<file path="src/rtl/quad_encoder_gen.sv">
`default_nettype none
// ============================================================================
// Module   : quad_encoder_gen
// Purpose  : Emulates a rotary quadrature encoder with push switch. Rotation
//            commands emit N detent steps as a four-phase Gray sequence on
//            oA/oB. Press commands pull oSW low for a fixed hold time.
// Revision : 1.0 - initial release
// ============================================================================
module quad_encoder_gen #(
  parameter int PHASE_TICKS = 50000,
  parameter int PRESS_TICKS = 100000,
  parameter int GAP_TICKS   = 50000
) (
  input  logic       clk,
  input  logic       rst,
  input  logic       cmd_valid,
  input  logic       cmd_dir,
  input  logic [7:0] cmd_count,
  output logic       cmd_ready,
  input  logic       press_valid,
  output logic       press_ready,
  output logic       oA,
  output logic       oB,
  output logic       oSW,
  output logic       busy,
  output logic       done
);

  // Tick counters are sized for the longest of the three intervals.
  localparam int MAX_RG = (PHASE_TICKS > GAP_TICKS) ? PHASE_TICKS : GAP_TICKS;
  localparam int MAX_T  = (MAX_RG > PRESS_TICKS) ? MAX_RG : PRESS_TICKS;
  localparam int TW     = (MAX_T > 1) ? $clog2(MAX_T) : 1;

  localparam logic [TW-1:0] C_PH_LAST  = TW'(PHASE_TICKS - 1);
  localparam logic [TW-1:0] C_GAP_LAST = TW'(GAP_TICKS - 1);
  localparam logic [TW-1:0] C_PR_LAST  = TW'(PRESS_TICKS - 1);

  typedef enum logic [2:0] {
    S_IDLE = 3'd0,
    S_PH1  = 3'd1,
    S_PH2  = 3'd2,
    S_PH3  = 3'd3,
    S_PH4  = 3'd4,
    S_GAP  = 3'd5
  } rot_state_t;

  typedef enum logic {
    P_IDLE = 1'b0,
    P_HOLD = 1'b1
  } press_state_t;

  rot_state_t   rstate_q, rstate_d;
  press_state_t pstate_q, pstate_d;
  logic [TW-1:0] tick_q, tick_d;
  logic [TW-1:0] ptick_q, ptick_d;
  logic [7:0]    rem_q, rem_d;
  logic          dir_q, dir_d;
  logic          ready_q, ready_d;
  logic          done_q, done_d;
  logic          busy_q, busy_d;
  logic          a_q, b_q, sw_q;
  logic [1:0]    w_pins;
  logic          w_cmd_acc, w_press_acc;

  // Pin pattern for a rotation state; CCW is CW with A and B swapped, so the
  // sequence stays Gray-coded in both directions (idle/gap/PH4 are all 00).
  function automatic logic [1:0] f_pins(input rot_state_t s, input logic dir);
    logic [1:0] cw;
    case (s)
      S_PH1:   cw = 2'b10;
      S_PH2:   cw = 2'b11;
      S_PH3:   cw = 2'b01;
      default: cw = 2'b00;
    endcase
    return dir ? {cw[0], cw[1]} : cw;
  endfunction

  // ready_q is high only when both channels idle. A simultaneous rotation
  // request masks press_ready so rotation wins arbitration.
  assign w_cmd_acc   = cmd_valid & ready_q;
  assign w_press_acc = press_valid & ready_q & ~cmd_valid;

  // Next-state logic for the rotation and press channels.
  always_comb begin
    rstate_d = rstate_q;
    pstate_d = pstate_q;
    tick_d   = tick_q + TW'(1);
    ptick_d  = ptick_q + TW'(1);
    rem_d    = rem_q;
    dir_d    = dir_q;
    done_d   = 1'b0;

    case (rstate_q)
      S_IDLE: begin
        tick_d = '0;
        if (w_cmd_acc) begin
          dir_d = cmd_dir;
          rem_d = cmd_count;
          if (cmd_count == 8'd0) begin
            done_d = 1'b1;
          end else begin
            rstate_d = S_PH1;
          end
        end
      end
      S_PH1, S_PH2, S_PH3: begin
        if (tick_q == C_PH_LAST) begin
          tick_d   = '0;
          rstate_d = rot_state_t'(rstate_q + 3'd1);
        end
      end
      S_PH4: begin
        if (tick_q == C_PH_LAST) begin
          tick_d = '0;
          rem_d  = rem_q - 8'd1;
          if (rem_q == 8'd1) begin
            rstate_d = S_IDLE;
            done_d   = 1'b1;
          end else begin
            rstate_d = S_GAP;
          end
        end
      end
      S_GAP: begin
        if (tick_q == C_GAP_LAST) begin
          tick_d   = '0;
          rstate_d = S_PH1;
        end
      end
      default: begin
        tick_d   = '0;
        rstate_d = S_IDLE;
      end
    endcase

    case (pstate_q)
      P_IDLE: begin
        ptick_d = '0;
        if (w_press_acc) begin
          pstate_d = P_HOLD;
        end
      end
      default: begin
        if (ptick_q == C_PR_LAST) begin
          ptick_d  = '0;
          pstate_d = P_IDLE;
          done_d   = 1'b1;
        end
      end
    endcase

    ready_d = (rstate_d == S_IDLE) && (pstate_d == P_IDLE);
    busy_d  = ~ready_d;
    w_pins  = f_pins(rstate_d, dir_d);
  end

  // State and registered outputs; reset forces the safe idle pin levels.
  always_ff @(posedge clk or posedge rst) begin
    if (rst) begin
      rstate_q <= S_IDLE;
      pstate_q <= P_IDLE;
      tick_q   <= '0;
      ptick_q  <= '0;
      rem_q    <= 8'd0;
      dir_q    <= 1'b0;
      ready_q  <= 1'b0;
      done_q   <= 1'b0;
      busy_q   <= 1'b0;
      a_q      <= 1'b0;
      b_q      <= 1'b0;
      sw_q     <= 1'b1;
    end else begin
      rstate_q <= rstate_d;
      pstate_q <= pstate_d;
      tick_q   <= tick_d;
      ptick_q  <= ptick_d;
      rem_q    <= rem_d;
      dir_q    <= dir_d;
      ready_q  <= ready_d;
      done_q   <= done_d;
      busy_q   <= busy_d;
      a_q      <= w_pins[1];
      b_q      <= w_pins[0];
      sw_q     <= (pstate_d != P_HOLD);
    end
  end

  assign cmd_ready   = ready_q;
  assign press_ready = ready_q & ~cmd_valid;
  assign oA          = a_q;
  assign oB          = b_q;
  assign oSW         = sw_q;
  assign busy        = busy_q;
  assign done        = done_q;

endmodule
`default_nettype wire

</file>
<file path="config.mk">
export PLATFORM = asap7
export DESIGN_NAME = quad_encoder_gen
export DESIGN_NICKNAME = d
export VERILOG_FILES = /design/src/rtl/quad_encoder_gen.sv
export SDC_FILE = /design/constraint.sdc
export NUM_CORES = 1
export LEC_CHECK = 0
export ABC_AREA = 1
export BUFFER_PORTS_ARGS = -buffer_cell BUFx4_ASAP7_75t_R
export CORE_UTILIZATION = 47
export CORNER = BC
export CTS_CLUSTER_SIZE = 28
export DETAILED_ROUTE_END_ITERATION = 10
export PLACE_DENSITY = 0.7
export SLEW_MARGIN = 10
export SYNTH_ARGS = -nofsm -noshare
export SYNTH_HDL_FRONTEND = slang
export SYNTH_SLANG_ARGS = --single-unit
</file>
<file path="constraint.sdc">
# times in ps, capacitances in fF
create_clock -name clk -period 428 [get_ports clk]
set_input_delay 21.4 -clock clk [delete_from_list [all_inputs] [get_ports clk]]
set_output_delay 21.4 -clock clk [all_outputs]
set_load 2 [all_outputs]
</file>
==> impl_metrics.prom, run 1 <==
# TYPE chip_impl_metric gauge
chip_impl_info{name="run_status",value="finished clean"} 1
chip_impl_metric{name="route.detailed.drc",unit=""} 0
chip_impl_metric{name="htree_levels",unit=""} 2
chip_impl_metric{name="cts.sinks",unit=""} 53
chip_impl_info{name="hold_path.class",value="in -> reg"} 1
chip_impl_metric{name="cts_setup_buffers",unit=""} 0
chip_impl_info{name="synth_area_leader_cell",value="DFFASRHQNx1_ASAP7_75t_R"} 1
chip_impl_metric{name="die_height",unit="um"} 11.8
chip_impl_metric{name="final_critical_path_setup_slack",unit="ps"} 171
chip_impl_metric{name="finalMaxSlewViolations",unit=""} 0
chip_impl_metric{name="syn-instance-count",unit=""} 335
chip_impl_info{name="path_cells",value="NAND2x1, NOR2x1, NAND3x1, INVx1, AO21x1, INVx1, AO21x1, AO22x1"} 1
chip_impl_metric{name="wire_length_per_cell",unit="um"} 1.49
chip_impl_metric{name="max_freq",unit="GHz"} 3.90
chip_impl_info{name="ctsRootBufferMaster",value="BUFx2_ASAP7_75t_R"} 1
chip_impl_metric{name="flip_flop_and_latch_count_after_synthesis",unit=""} 53
chip_impl_metric{name="area.growth.synth_to_final",unit="%"} 16.1
chip_impl_metric{name="ys_warn_count",unit=""} 1
chip_impl_metric{name="grt_pass1_vias",unit=""} 2753
chip_impl_metric{name="timing.max_slew.rel_slack",unit=""} 0.305
chip_impl_metric{name="die_width",unit="um"} 11.8
chip_impl_metric{name="dieArea",unit="um^2"} 140
chip_impl_metric{name="final.setup.tns",unit="ps"} 0
chip_impl_info{name="tritoncts",value="built"} 1
chip_impl_metric{name="clk_pin_slew",unit="ps"} 35
chip_impl_metric{name="groute.usage.overall",unit=""} 0.0682
chip_impl_metric{name="whs",unit="ps"} 4.23
chip_impl_metric{name="critPathRequiredTime",unit="ps"} 459
chip_impl_metric{name="place_inst",unit=""} 476
chip_impl_metric{name="power_per_cell_area",unit="nW/um^2"} 4390
chip_impl_metric{name="critical_path_arrival",unit="ps"} 287
chip_impl_metric{name="post-route-period-util",unit=""} 0.600
chip_impl_metric{name="floorplan.initialDensity",unit=""} 0.478
chip_impl_metric{name="ratio_of_routed_vias_to_standard_cells",unit=""} 5.99
chip_impl_metric{name="grt_pass1_wl",unit="um"} 1250
chip_impl_metric{name="place_worst_setup_slack",unit="ps"} 180
chip_impl_metric{name="drv_cap",unit=""} 0
chip_impl_metric{name="place_hpwl",unit="um"} 560
chip_impl_metric{name="cts_inserted_buffers",unit=""} 5
chip_impl_metric{name="finalWirelength",unit="um"} 723
chip_impl_info{name="critPathCaptureType",value="flip-flop"} 1
chip_impl_metric{name="nNetsFinal",unit=""} 426
chip_impl_metric{name="placementRows",unit=""} 36
chip_impl_metric{name="dpl-instance-area",unit="um^2"} 51.6
chip_impl_metric{name="min_period",unit="ps"} 257
chip_impl_metric{name="detail-route-antenna-nets",unit=""} 0
chip_impl_metric{name="clk_path_buf_depth",unit=""} 2
chip_impl_metric{name="synth_largest_type_area_fraction",unit=""} 0.442
chip_impl_metric{name="pin_count_of_the_biggest_net_entering_global_routing",unit=""} 36
chip_impl_metric{name="tightest_slew",unit="ps"} 223
chip_impl_metric{name="place_congestion",unit=""} 0.545
chip_impl_metric{name="ios",unit=""} 20
chip_impl_metric{name="vdd_ir_drop_max",unit="mV"} 1.72
chip_impl_metric{name="number_of_hold_slack_violations_in_the_final_timing_report",unit=""} 0
chip_impl_metric{name="drive_gt1_frac",unit=""} 0.196
chip_impl_metric{name="fin_area",unit="um^2"} 52.7
chip_impl_metric{name="post_layout_nonfiller_instances",unit=""} 486
chip_impl_metric{name="via_count_of_the_routed_design",unit=""} 2911
chip_impl_metric{name="power.leakage",unit="uW"} 0.0273
chip_impl_metric{name="netlist_area",unit="um^2"} 45.4
chip_impl_metric{name="avgSynthCellArea",unit="um^2"} 0.136
chip_impl_metric{name="critical_path_max_stage_delay",unit="ps"} 68
chip_impl_info{name="post_synth_main_area_contributors",value="DFFASRHQNx1_ASAP7_75t_R 44%, AND3x1_ASAP7_75t_R 6.4%, NAND2x1_ASAP7_75t_R 6.0%"} 1
chip_impl_info{name="layout.cells.most_common_list",value="60 x INVx1_ASAP7_75t_R, 53 x DFFASRHQNx1_ASAP7_75t_R, 53 x TIEHIx1_ASAP7_75t_R, 33 x AND3x1_ASAP7_75t_R, 31 x NAND2x1_ASAP7_75t_R"} 1
chip_impl_info{name="most_common_cell_after_layout_fill_and_taps_aside",value="INVx1_ASAP7_75t_R"} 1
chip_impl_metric{name="detailedRoute.firstPassIterationCount",unit=""} 5
chip_impl_metric{name="core_area",unit="um^2"} 95.0
chip_impl_metric{name="crit_path_max_fanout",unit=""} 11
chip_impl_info{name="rsz0062_at_grt",value="no"} 1
chip_impl_metric{name="place.port_buffers",unit=""} 19
chip_impl_metric{name="setup-violations-final",unit=""} 0
chip_impl_info{name="crit_type",value="reg -> reg"} 1
chip_impl_metric{name="drt-initial-drc-count",unit=""} 78
chip_impl_metric{name="fillerInstances",unit=""} 522
chip_impl_metric{name="synth.lib_cells_used.distinct",unit=""} 32
chip_impl_metric{name="n_antenna_cell",unit=""} 0
chip_impl_info{name="crit_path_start_kind",value="flip-flop"} 1
chip_impl_metric{name="synth_sequential_area_ratio",unit=""} 0.442
chip_impl_metric{name="grt_remaining_overflow",unit=""} 0
chip_impl_metric{name="clock_skew",unit="ps"} 5.33
chip_impl_metric{name="clock_latency_on_the_worst_skew_pair",unit="ps"} 44
chip_impl_info{name="crit_slowest_cell",value="DFFASRHQNx1_ASAP7_75t_R"} 1
report_power, final:
group	internal, uW	switching, uW	leakage (uW)
Sequential	117	0	0.00576
Clock	36.1	63.1	0.000589
Combinational	4.97	10.2	0.0209
Total	158	73.3	0.0273
layer usage:
| layer | global-route usage | up-vias | wire length (um) |
|---|---|---|---|
| M2 | 0.176 | 1631 | 333 |
| M5 | 0.0154 | 0 | 10 |
| M1 | - | 1176 | - |
| M7 | 0 | - | 0 |
| M4 | 0.0180 | 10 | 48 |
| M6 | 0 | 0 | 0 |
| M3 | 0.127 | 94 | 331 |
registers in the layout, indices dropped and copies added (netlist names):
register   cells
busy           1
cmd_ready      1
dir_q          1
done           1
oA             1
oB             1
oSW            1
pstate_q       1
ptick_q       17
rem_q          8
rstate_q       3
tick_q        17
synth_stat cells, drive strengths merged:
| cell type | instances |
|---|---|
| INV | 66 |
| DFFASRHQN | 53 |
| NAND2 | 38 |
| NOR2 | 38 |
| AND3 | 34 |
| AO21 | 24 |
| AND2 | 18 |
| AOI21 | 14 |
| OAI21 | 8 |
| OR4 | 8 |
| NAND3 | 7 |
| OA21 | 7 |
| AO32 | 3 |
| BUF | 3 |
| NOR3 | 3 |
| AND4 | 2 |
| AO221 | 2 |
| AO22 | 2 |
| AOI22 | 1 |
| OAI22 | 1 |
| OR2 | 1 |
| TIEHI | 1 |
| XOR2 | 1 |
layout make-up:
cell class | count | area, um^2 | area share
Clock inverter | 2 | 0.394 | 0.00747
Timing Repair Buffer | 22 | 2.17 | 0.0412
Multi-Input combinational cell | 212 | 22.0 | 0.418
Sequential cell | 53 | 20.1 | 0.381
Clock buffer | 6 | 0.598 | 0.0113
Inverter | 66 | 3.02 | 0.0573
Tap cell | 72 | 2.10 | 0.0398
Tie cell | 53 | 2.32 | 0.0440
cell families after synthesis:
family,Yosys count,share of synthesized area
AO/OA/AOI/OAI,62,0.145
XOR/XNOR,1,0.00353
buffers and inverters,69,0.0719
flip-flops,53,0.442
other,1,0.000963
AND/OR/NAND/NOR,149,0.336
through the flow:
stage	power (uW)	util
finish	232	0.555
global route	239	0.555
CTS	233	0.555
detailed placement	136	0.543
global placement	136	0.543
floorplan	130	-
worst paths after layout:
kind                                             from               endpoint  slack, ps  depth (start not counted)
worst max-delay path            rstate_q[0]$_DFF_PP0_   rem_q[1]$_DFFE_PP0P_        171                          8
worst min-delay path                     cmd_count[0]   rem_q[0]$_DFFE_PP0P_          4                          4
worst max register to register  rstate_q[0]$_DFF_PP0_   rem_q[1]$_DFFE_PP0P_        171                          8
worst min register to register  ptick_q[15]$_DFF_PP0_  ptick_q[15]$_DFF_PP0_         41                          1
max in group asynchronous                         rst   ptick_q[0]$_DFF_PP0_        304                          3
min in group asynchronous                         rst  ptick_q[16]$_DFF_PP0_         35                          2
worst max-delay path: cells and delay by family (launching register included):
kind	cells	cell delay, ps
flip-flops	1	68
buffers and inverters	2	37
AO/OA/AOI/OAI	3	80
AND/OR/NAND/NOR	3	57
repair_timing:
action,in CTS,in global routing
hold buffers,2,0
resized for setup,0,0
endpoints found under the hold margin,2,0
Power figures use the tool's default switching activity.
==> run 2: changes to the inputs <==
--- a/config.mk
+++ b/config.mk
@@ -11,7 +11,7 @@
 export CORNER = BC
 export CTS_CLUSTER_SIZE = 28
 export DETAILED_ROUTE_END_ITERATION = 10
-export PLACE_DENSITY = 0.7
+export PLACE_DENSITY = 0.73
 export SLEW_MARGIN = 10
 export SYNTH_ARGS = -nofsm -noshare
 export SYNTH_HDL_FRONTEND = slang
==> constraint.sdc (replaced) <==
# times in ps, capacitances in fF
create_clock -name clk -period 215 [get_ports clk]
set_input_delay 10.75 -clock clk [delete_from_list [all_inputs] [get_ports clk]]
set_output_delay 10.75 -clock clk [all_outputs]
set_load 2 [all_outputs]
==> impl_metrics.prom, run 2 (synthesis gave the netlist of run 1 again) <==
# TYPE chip_impl_metric gauge
chip_impl_metric{name="clk_pin_slew",unit="ps"} 38
chip_impl_metric{name="pin_count_of_the_biggest_net_entering_global_routing",unit=""} 54
chip_impl_info{name="crit_path_start_kind",value="flip-flop"} 1
chip_impl_metric{name="grt_remaining_overflow",unit=""} 0
chip_impl_metric{name="die_width",unit="um"} 11.8
chip_impl_metric{name="finalMaxSlewViolations",unit=""} 0
chip_impl_metric{name="power.leakage",unit="uW"} 0.0342
chip_impl_info{name="layout.cells.most_common_list",value="59 x INVx1_ASAP7_75t_R, 53 x DFFASRHQNx1_ASAP7_75t_R, 53 x TIEHIx1_ASAP7_75t_R, 39 x BUFx3_ASAP7_75t_R, 33 x AND3x1_ASAP7_75t_R"} 1
chip_impl_metric{name="timing.max_slew.rel_slack",unit=""} 0.747
chip_impl_info{name="reg2reg_from",value="tick_q[0]$_DFF_PP0_"} 1
chip_impl_metric{name="dpl-instance-area",unit="um^2"} 54.3
chip_impl_info{name="run_status",value="finished, violations left"} 1
chip_impl_metric{name="cts_inserted_buffers",unit=""} 5
chip_impl_metric{name="ios",unit=""} 20
chip_impl_metric{name="route.detailed.drc",unit=""} 0
chip_impl_info{name="crit_type",value="reg -> reg"} 1
chip_impl_metric{name="critical_path_arrival",unit="ps"} 246
chip_impl_metric{name="power_per_cell_area",unit="nW/um^2"} 7880
chip_impl_info{name="crit_slowest_cell",value="DFFASRHQNx1_ASAP7_75t_R"} 1
chip_impl_metric{name="via_count_of_the_routed_design",unit=""} 3162
chip_impl_metric{name="crit_path_max_fanout",unit=""} 5
chip_impl_metric{name="detail-route-antenna-nets",unit=""} 0
chip_impl_metric{name="clock_latency_on_the_worst_skew_pair",unit="ps"} 44
chip_impl_metric{name="grt_pass1_wl",unit="um"} 1360
chip_impl_metric{name="final.setup.tns",unit="ps"} -1.46
chip_impl_metric{name="max_freq",unit="GHz"} 4.62
chip_impl_metric{name="dieArea",unit="um^2"} 140
chip_impl_metric{name="cts.sinks",unit=""} 53
chip_impl_info{name="violations_in_the_final_reports",value="setup timing"} 1
chip_impl_info{name="startpoint_of_the_most_critical_hold_path",value="cmd_count[0]"} 1
chip_impl_metric{name="critPathRequiredTime",unit="ps"} 245
chip_impl_metric{name="final_critical_path_setup_slack",unit="ps"} -1.46
chip_impl_metric{name="place_hpwl",unit="um"} 604
chip_impl_info{name="leading_registers_by_flop_count",value="ptick_q (17), tick_q (17), rem_q (8)"} 1
chip_impl_metric{name="place_congestion",unit=""} 0.550
chip_impl_metric{name="groute.usage.overall",unit=""} 0.0733
chip_impl_info{name="hold-path-endpoint",value="rem_q[0]$_DFFE_PP0P_"} 1
chip_impl_metric{name="drive_gt1_frac",unit=""} 0.301
chip_impl_info{name="path_cells",value="NOR2x2, NAND2x2, NOR2x2, NAND2x2, NOR2x2, AO21x1, NAND2x2, INVx3, NOR2x2, AND3x4"} 1
chip_impl_metric{name="wire_length_per_cell",unit="um"} 1.43
chip_impl_metric{name="number_of_hold_slack_violations_in_the_final_timing_report",unit=""} 0
chip_impl_metric{name="place.port_buffers",unit=""} 19
chip_impl_info{name="tritoncts",value="built"} 1
chip_impl_metric{name="reg2reg_depth",unit=""} 10
chip_impl_metric{name="drt-initial-drc-count",unit=""} 66
chip_impl_metric{name="total_power",unit="uW"} 455
chip_impl_metric{name="die_height",unit="um"} 11.8
chip_impl_metric{name="drv_cap",unit=""} 0
chip_impl_metric{name="clk_path_buf_depth",unit=""} 2
chip_impl_info{name="cell_mode_on_critical_path",value="NOR2x2_ASAP7_75t_R"} 1
chip_impl_metric{name="htree_levels",unit=""} 2
chip_impl_metric{name="fin_area",unit="um^2"} 57.8
chip_impl_metric{name="vdd_ir_drop_max",unit="mV"} 3.19
chip_impl_info{name="hold_path.class",value="in -> reg"} 1
chip_impl_metric{name="clock_skew",unit="ps"} 5.05
chip_impl_info{name="reg2reg_end",value="cmd_ready$_DFF_PP0_"} 1
chip_impl_metric{name="min_period",unit="ps"} 216
chip_impl_metric{name="tightest_slew",unit="ps"} 80.9
chip_impl_metric{name="detailedRoute.firstPassIterationCount",unit=""} 3
chip_impl_metric{name="n_antenna_cell",unit=""} 0
chip_impl_metric{name="core_area",unit="um^2"} 95.0
chip_impl_info{name="most_common_cell_after_layout_fill_and_taps_aside",value="INVx1_ASAP7_75t_R"} 1
chip_impl_metric{name="finalWirelength",unit="um"} 776
chip_impl_info{name="ctsRootBufferMaster",value="BUFx2_ASAP7_75t_R"} 1
chip_impl_metric{name="placementRows",unit=""} 36
chip_impl_metric{name="post-route-period-util",unit=""} 1.01
chip_impl_metric{name="floorplan.initialDensity",unit=""} 0.478
chip_impl_metric{name="grt_pass1_vias",unit=""} 3042
chip_impl_metric{name="setup-violations-final",unit=""} 1
chip_impl_metric{name="ratio_of_routed_vias_to_standard_cells",unit=""} 5.84
chip_impl_metric{name="area.growth.synth_to_final",unit="%"} 27.2
chip_impl_metric{name="ff2ff_setup_slack",unit="ps"} -1
chip_impl_metric{name="critical_path_max_stage_delay",unit="ps"} 54
chip_impl_info{name="rsz0062_at_grt",value="yes"} 1
chip_impl_metric{name="hold_path_depth",unit=""} 5
chip_impl_info{name="critPathCaptureType",value="flip-flop"} 1
chip_impl_metric{name="nNetsFinal",unit=""} 481
[run 2: cell count changes in the layout (fill, tap and decap cells not counted), moves of 3 or more]
cell                 before  now
NAND2x1_ASAP7_75t_R      31   28
BUFx2_ASAP7_75t_R         7   20
NAND2x2_ASAP7_75t_R       7   10
BUFx6f_ASAP7_75t_R        0    4
BUFx3_ASAP7_75t_R         1   39
[run 2: metrics by stage]
step	hold slack [ps]	util	setup WS [ps]	instances
after floorplan	12.7	-	0.797	387
after global placement	31.3	0.572	2.61	506
after detailed placement	31.3	0.572	-1.13	506
after CTS	0.758	0.602	0.00708	536
after global routing	2.39	0.608	-9.00	541
final	4.80	0.608	-1.46	541
[run 2: final cells by class]
cell class | count | area (um^2)
clock buffer | 6 | 0.539
tie | 53 | 2.32
sequential | 53 | 20.1
clock inverter | 2 | 0.408
inverter | 66 | 3.03
timing repair buffer | 77 | 7.03
multi-input combinational | 212 | 22.2
tap | 72 | 2.10
fill | 508 | 37.2
[run 2: what timing repair did]
action / in CTS / in global routing
pin swaps: 14 / 10
setup buffers: 8 / 4
hold buffers: 14 / 1
hold endpoints to repair: 64 / 9
endpoints found under the setup margin: 8 / 15
gates resized for setup: 3 / 5
[run 2: worst max path at each step]
| stage | slack [ps] | cells after the start | endpoint | from |
|---|---|---|---|---|
| detailed placement | -1 | 9 | tick_q[16]$_DFF_PP0_ | tick_q[1]$_DFF_PP0_ |
| finish | -1 | 10 | cmd_ready$_DFF_PP0_ | tick_q[0]$_DFF_PP0_ |
| global route | -9 | 12 | oB$_DFF_PP0_ | tick_q[0]$_DFF_PP0_ |
| global placement | 3 | 9 | tick_q[16]$_DFF_PP0_ | tick_q[1]$_DFF_PP0_ |
| floorplan | 0.8 | 10 | cmd_ready$_DFF_PP0_ | tick_q[8]$_DFF_PP0_ |
| CTS | 0.007 | 12 | oA$_DFF_PP0_ | tick_q[0]$_DFF_PP0_ |
[run 2: power breakdown]
group          switching (uW)  internal [uW]
Sequential                  0            233
Clock                     126           61.7
Combinational            21.2           13.8
[run 2: layer usage]
metal / global-route usage / wire [um]
M7: 0 / 0
M3: 0.153 / 403
M6: 0 / 0
M4: 0.0177 / 64
M5: 0.0117 / 9
M2: 0.175 / 298
[run 2: critical path, delay by kind of cell (launching register included)]
family	cells	cell delay, ps
compound gates	1	22
flops	1	54
simple gates	8	115
buf+inv	1	8
==> run 3: changes to the inputs <==
--- a/config.mk
+++ b/config.mk
@@ -6,7 +6,7 @@
 export NUM_CORES = 1
 export LEC_CHECK = 0
 export ABC_AREA = 1
-export BUFFER_PORTS_ARGS = -buffer_cell BUFx4_ASAP7_75t_R
+export BUFFER_PORTS_ARGS = -buffer_cell BUFx2_ASAP7_75t_R
 export CORE_UTILIZATION = 47
 export CORNER = BC
 export CTS_CLUSTER_SIZE = 28
==> impl_metrics.prom, run 3 (synthesis gave the netlist of run 1 again) <==
# TYPE chip_impl_metric gauge
chip_impl_info{name="run_status",value="finished, violations left"} 1
chip_impl_info{name="violations_in_the_final_reports",value="setup timing"} 1
chip_impl_metric{name="n_antenna_cell",unit=""} 0
chip_impl_info{name="leading_registers_by_flop_count",value="ptick_q (17), tick_q (17), rem_q (8)"} 1
chip_impl_metric{name="ff2ff_setup_slack",unit="ps"} -3
chip_impl_metric{name="number_of_hold_slack_violations_in_the_final_timing_report",unit=""} 0
chip_impl_info{name="most_common_cell_after_layout_fill_and_taps_aside",value="INVx1_ASAP7_75t_R"} 1
chip_impl_info{name="crit_path_start_kind",value="flip-flop"} 1
chip_impl_metric{name="grt_pass1_wl",unit="um"} 1350
chip_impl_info{name="rsz0062_at_grt",value="yes"} 1
chip_impl_metric{name="clk_path_buf_depth",unit=""} 2
chip_impl_metric{name="grt_remaining_overflow",unit=""} 0
chip_impl_info{name="routed.top_layer",value="M5"} 1
chip_impl_metric{name="reg2reg_depth",unit=""} 12
chip_impl_metric{name="register_share_of_total_power",unit=""} 0.545
chip_impl_metric{name="max_freq",unit="GHz"} 4.59
chip_impl_metric{name="drv_cap",unit=""} 0
chip_impl_metric{name="drive_gt1_frac",unit=""} 0.310
chip_impl_metric{name="floorplan.initialDensity",unit=""} 0.478
chip_impl_metric{name="clk_pin_slew",unit="ps"} 34
chip_impl_metric{name="route.detailed.drc",unit=""} 0
chip_impl_metric{name="wire_length_per_cell",unit="um"} 1.46
chip_impl_info{name="ctsRootBufferMaster",value="BUFx2_ASAP7_75t_R"} 1
chip_impl_metric{name="critPathRequiredTime",unit="ps"} 244
chip_impl_info{name="timing.critical_path.from",value="tick_q[0]$_DFF_PP0_"} 1
chip_impl_metric{name="place_hpwl",unit="um"} 610
chip_impl_metric{name="drt-initial-drc-count",unit=""} 74
chip_impl_info{name="layout.cells.most_common_list",value="58 x INVx1_ASAP7_75t_R, 53 x DFFASRHQNx1_ASAP7_75t_R, 53 x TIEHIx1_ASAP7_75t_R, 46 x BUFx3_ASAP7_75t_R, 40 x BUFx2_ASAP7_75t_R"} 1
chip_impl_metric{name="place.port_buffers",unit=""} 19
chip_impl_metric{name="post_layout_nonfiller_instances",unit=""} 546
chip_impl_metric{name="detail-route-antenna-nets",unit=""} 0
chip_impl_metric{name="routed-wl-m3",unit="um"} 414
chip_impl_metric{name="min_period",unit="ps"} 218
chip_impl_metric{name="ratio_of_routed_vias_to_standard_cells",unit=""} 5.87
chip_impl_info{name="reg2reg_from",value="tick_q[0]$_DFF_PP0_"} 1
chip_impl_metric{name="cts_inserted_buffers",unit=""} 5
chip_impl_metric{name="clock_skew",unit="ps"} 4.69
chip_impl_metric{name="via_count_of_the_routed_design",unit=""} 3203
chip_impl_metric{name="dieArea",unit="um^2"} 140
chip_impl_metric{name="power.clock.fraction",unit=""} 0.380
chip_impl_info{name="tritoncts",value="built"} 1
chip_impl_metric{name="power.leakage",unit="uW"} 0.0338
chip_impl_metric{name="die_height",unit="um"} 11.8
chip_impl_metric{name="post-route-period-util",unit=""} 1.01
chip_impl_metric{name="placementRows",unit=""} 36
chip_impl_metric{name="core_area",unit="um^2"} 95.0
chip_impl_metric{name="wl_m2",unit="um"} 320
chip_impl_metric{name="area.growth.synth_to_final",unit="%"} 26.1
chip_impl_metric{name="grt_pass1_vias",unit=""} 3047
chip_impl_metric{name="htree_levels",unit=""} 2
chip_impl_info{name="hold_path.class",value="in -> async"} 1
chip_impl_metric{name="ios",unit=""} 20
chip_impl_metric{name="clock_latency_on_the_worst_skew_pair",unit="ps"} 42
chip_impl_metric{name="dpl-instance-area",unit="um^2"} 53.8
chip_impl_metric{name="critical_path_arrival",unit="ps"} 247
chip_impl_metric{name="m4WireLength",unit="um"} 53
chip_impl_metric{name="place_inst",unit=""} 506
chip_impl_metric{name="nNetsFinal",unit=""} 486
chip_impl_metric{name="tightest_slew",unit="ps"} 113
chip_impl_metric{name="cts.sinks",unit=""} 53
chip_impl_metric{name="fin_area",unit="um^2"} 57.3
chip_impl_metric{name="pin_count_of_the_biggest_net_entering_global_routing",unit=""} 38
chip_impl_metric{name="setup-violations-final",unit=""} 2
chip_impl_info{name="reg2reg_end",value="oA$_DFF_PP0_"} 1
chip_impl_metric{name="crit_path_max_fanout",unit=""} 5
chip_impl_metric{name="timing.max_slew.rel_slack",unit=""} 0.646
chip_impl_info{name="crit_type",value="reg -> reg"} 1
chip_impl_metric{name="power_switching",unit="uW"} 137
chip_impl_metric{name="internal_power",unit="uW"} 291
chip_impl_metric{name="vdd_ir_drop_max",unit="mV"} 2.61
chip_impl_metric{name="finalMaxSlewViolations",unit=""} 0
chip_impl_metric{name="final.setup.tns",unit="ps"} -5.77
chip_impl_metric{name="place_congestion",unit=""} 0.570
chip_impl_metric{name="groute.usage.overall",unit=""} 0.0734
chip_impl_metric{name="power.combinational.fraction",unit=""} 0.075
chip_impl_metric{name="final_critical_path_setup_slack",unit="ps"} -2.90
chip_impl_info{name="critPathCaptureType",value="flip-flop"} 1
chip_impl_metric{name="die_width",unit="um"} 11.8
chip_impl_metric{name="finalWirelength",unit="um"} 798
chip_impl_info{name="critPathCapture",value="oA$_DFF_PP0_"} 1
chip_impl_metric{name="detailedRoute.firstPassIterationCount",unit=""} 4
chip_impl_metric{name="power_per_cell_area",unit="nW/um^2"} 7460
chip_impl_metric{name="power.switching_fraction",unit=""} 0.320
==> run 3: worst min path at each step <==
stage,slack (ps),to,from
3_3_place_gp,27,rem_q[0]$_DFFE_PP0P_,cmd_count[0]
4_1_cts,0.6,tick_q[13]$_DFF_PP0_,rst
3_5_place_dp,27,rem_q[0]$_DFFE_PP0P_,cmd_count[0]
2_1_floorplan,13,rem_q[0]$_DFFE_PP0P_,cmd_count[0]
6_report,0.5,tick_q[12]$_DFF_PP0_,rst
5_1_grt,2,rem_q[4]$_DFFE_PP0P_,cmd_count[4]
==> run 3: critical path, stage by stage, from the launching register on <==
cell and delay [ps]:
DFFASRHQNx1_ASAP7_75t_R 53, NOR2x2_ASAP7_75t_R 15, NAND2x2_ASAP7_75t_R 12, NOR2x2_ASAP7_75t_R 15, NAND2x2_ASAP7_75t_R 16, NOR2x2_ASAP7_75t_R 14
AOI21x1_ASAP7_75t_R 14, NAND2x1_ASAP7_75t_R 11, NAND2x2_ASAP7_75t_R 15, NOR2x2_ASAP7_75t_R 11, INVx2_ASAP7_75t_R 8, NAND2x2_ASAP7_75t_R 8
AOI21x1_ASAP7_75t_R 9
==> run 3: what timing repair did <==
| action | in CTS | in global routing |
|---|---|---|
| setup buffers | 7 | 11 |
| hold buffers | 14 | 0 |
| hold endpoints to repair | 27 | 0 |
| setup endpoints to repair | 6 | 16 |
| resized for setup | 2 | 5 |
| pin swaps | 8 | 15 |
==> run 3: layer usage <==
metal / vias up / GRT usage
M1: 1296 / -
M2: 1774 / 0.173
M3: 123 / 0.153
M4: 10 / 0.0163
M5: 0 / 0.0154
M6: 0 / 0
M7: - / 0
==> run 3: metrics by stage <==
step           hold WS [ps]   util  worst slack (ps)  total power (uW)
2_1_floorplan          12.7      -             0.797               259
3_3_place_gp           26.9  0.566              1.93               267
3_5_place_dp           26.8  0.566             0.164               267
4_1_cts               0.600  0.591            -0.972               431
5_1_grt                1.85  0.603             -8.15               443
6_report              0.451  0.603             -2.90               427
==> run 3: power groups by stage <==
| stage | registers, uW | logic (uW) | clock network, uW |
|---|---|---|---|
| 4_1_cts | 233 | 31.8 | 166 |
| 3_3_place_gp | 241 | 26.7 | 0 |
| 3_5_place_dp | 241 | 26.7 | 0 |
| 5_1_grt | 233 | 34.6 | 175 |
| 2_1_floorplan | 241 | 17.5 | 0 |
| 6_report | 233 | 32.1 | 162 |
==> run 3: cell type report <==
| class | count | area (um^2) |
|---|---|---|
| timing repair buffer | 82 | 6.87 |
| multi-input combinational | 212 | 22.2 |
| fill | 479 | 37.7 |
| clock buffer | 7 | 0.510 |
| tie | 53 | 2.32 |
| sequential | 53 | 20.1 |
| tap | 72 | 2.10 |
| inverter | 66 | 3.06 |
| clock inverter | 1 | 0.0875 |
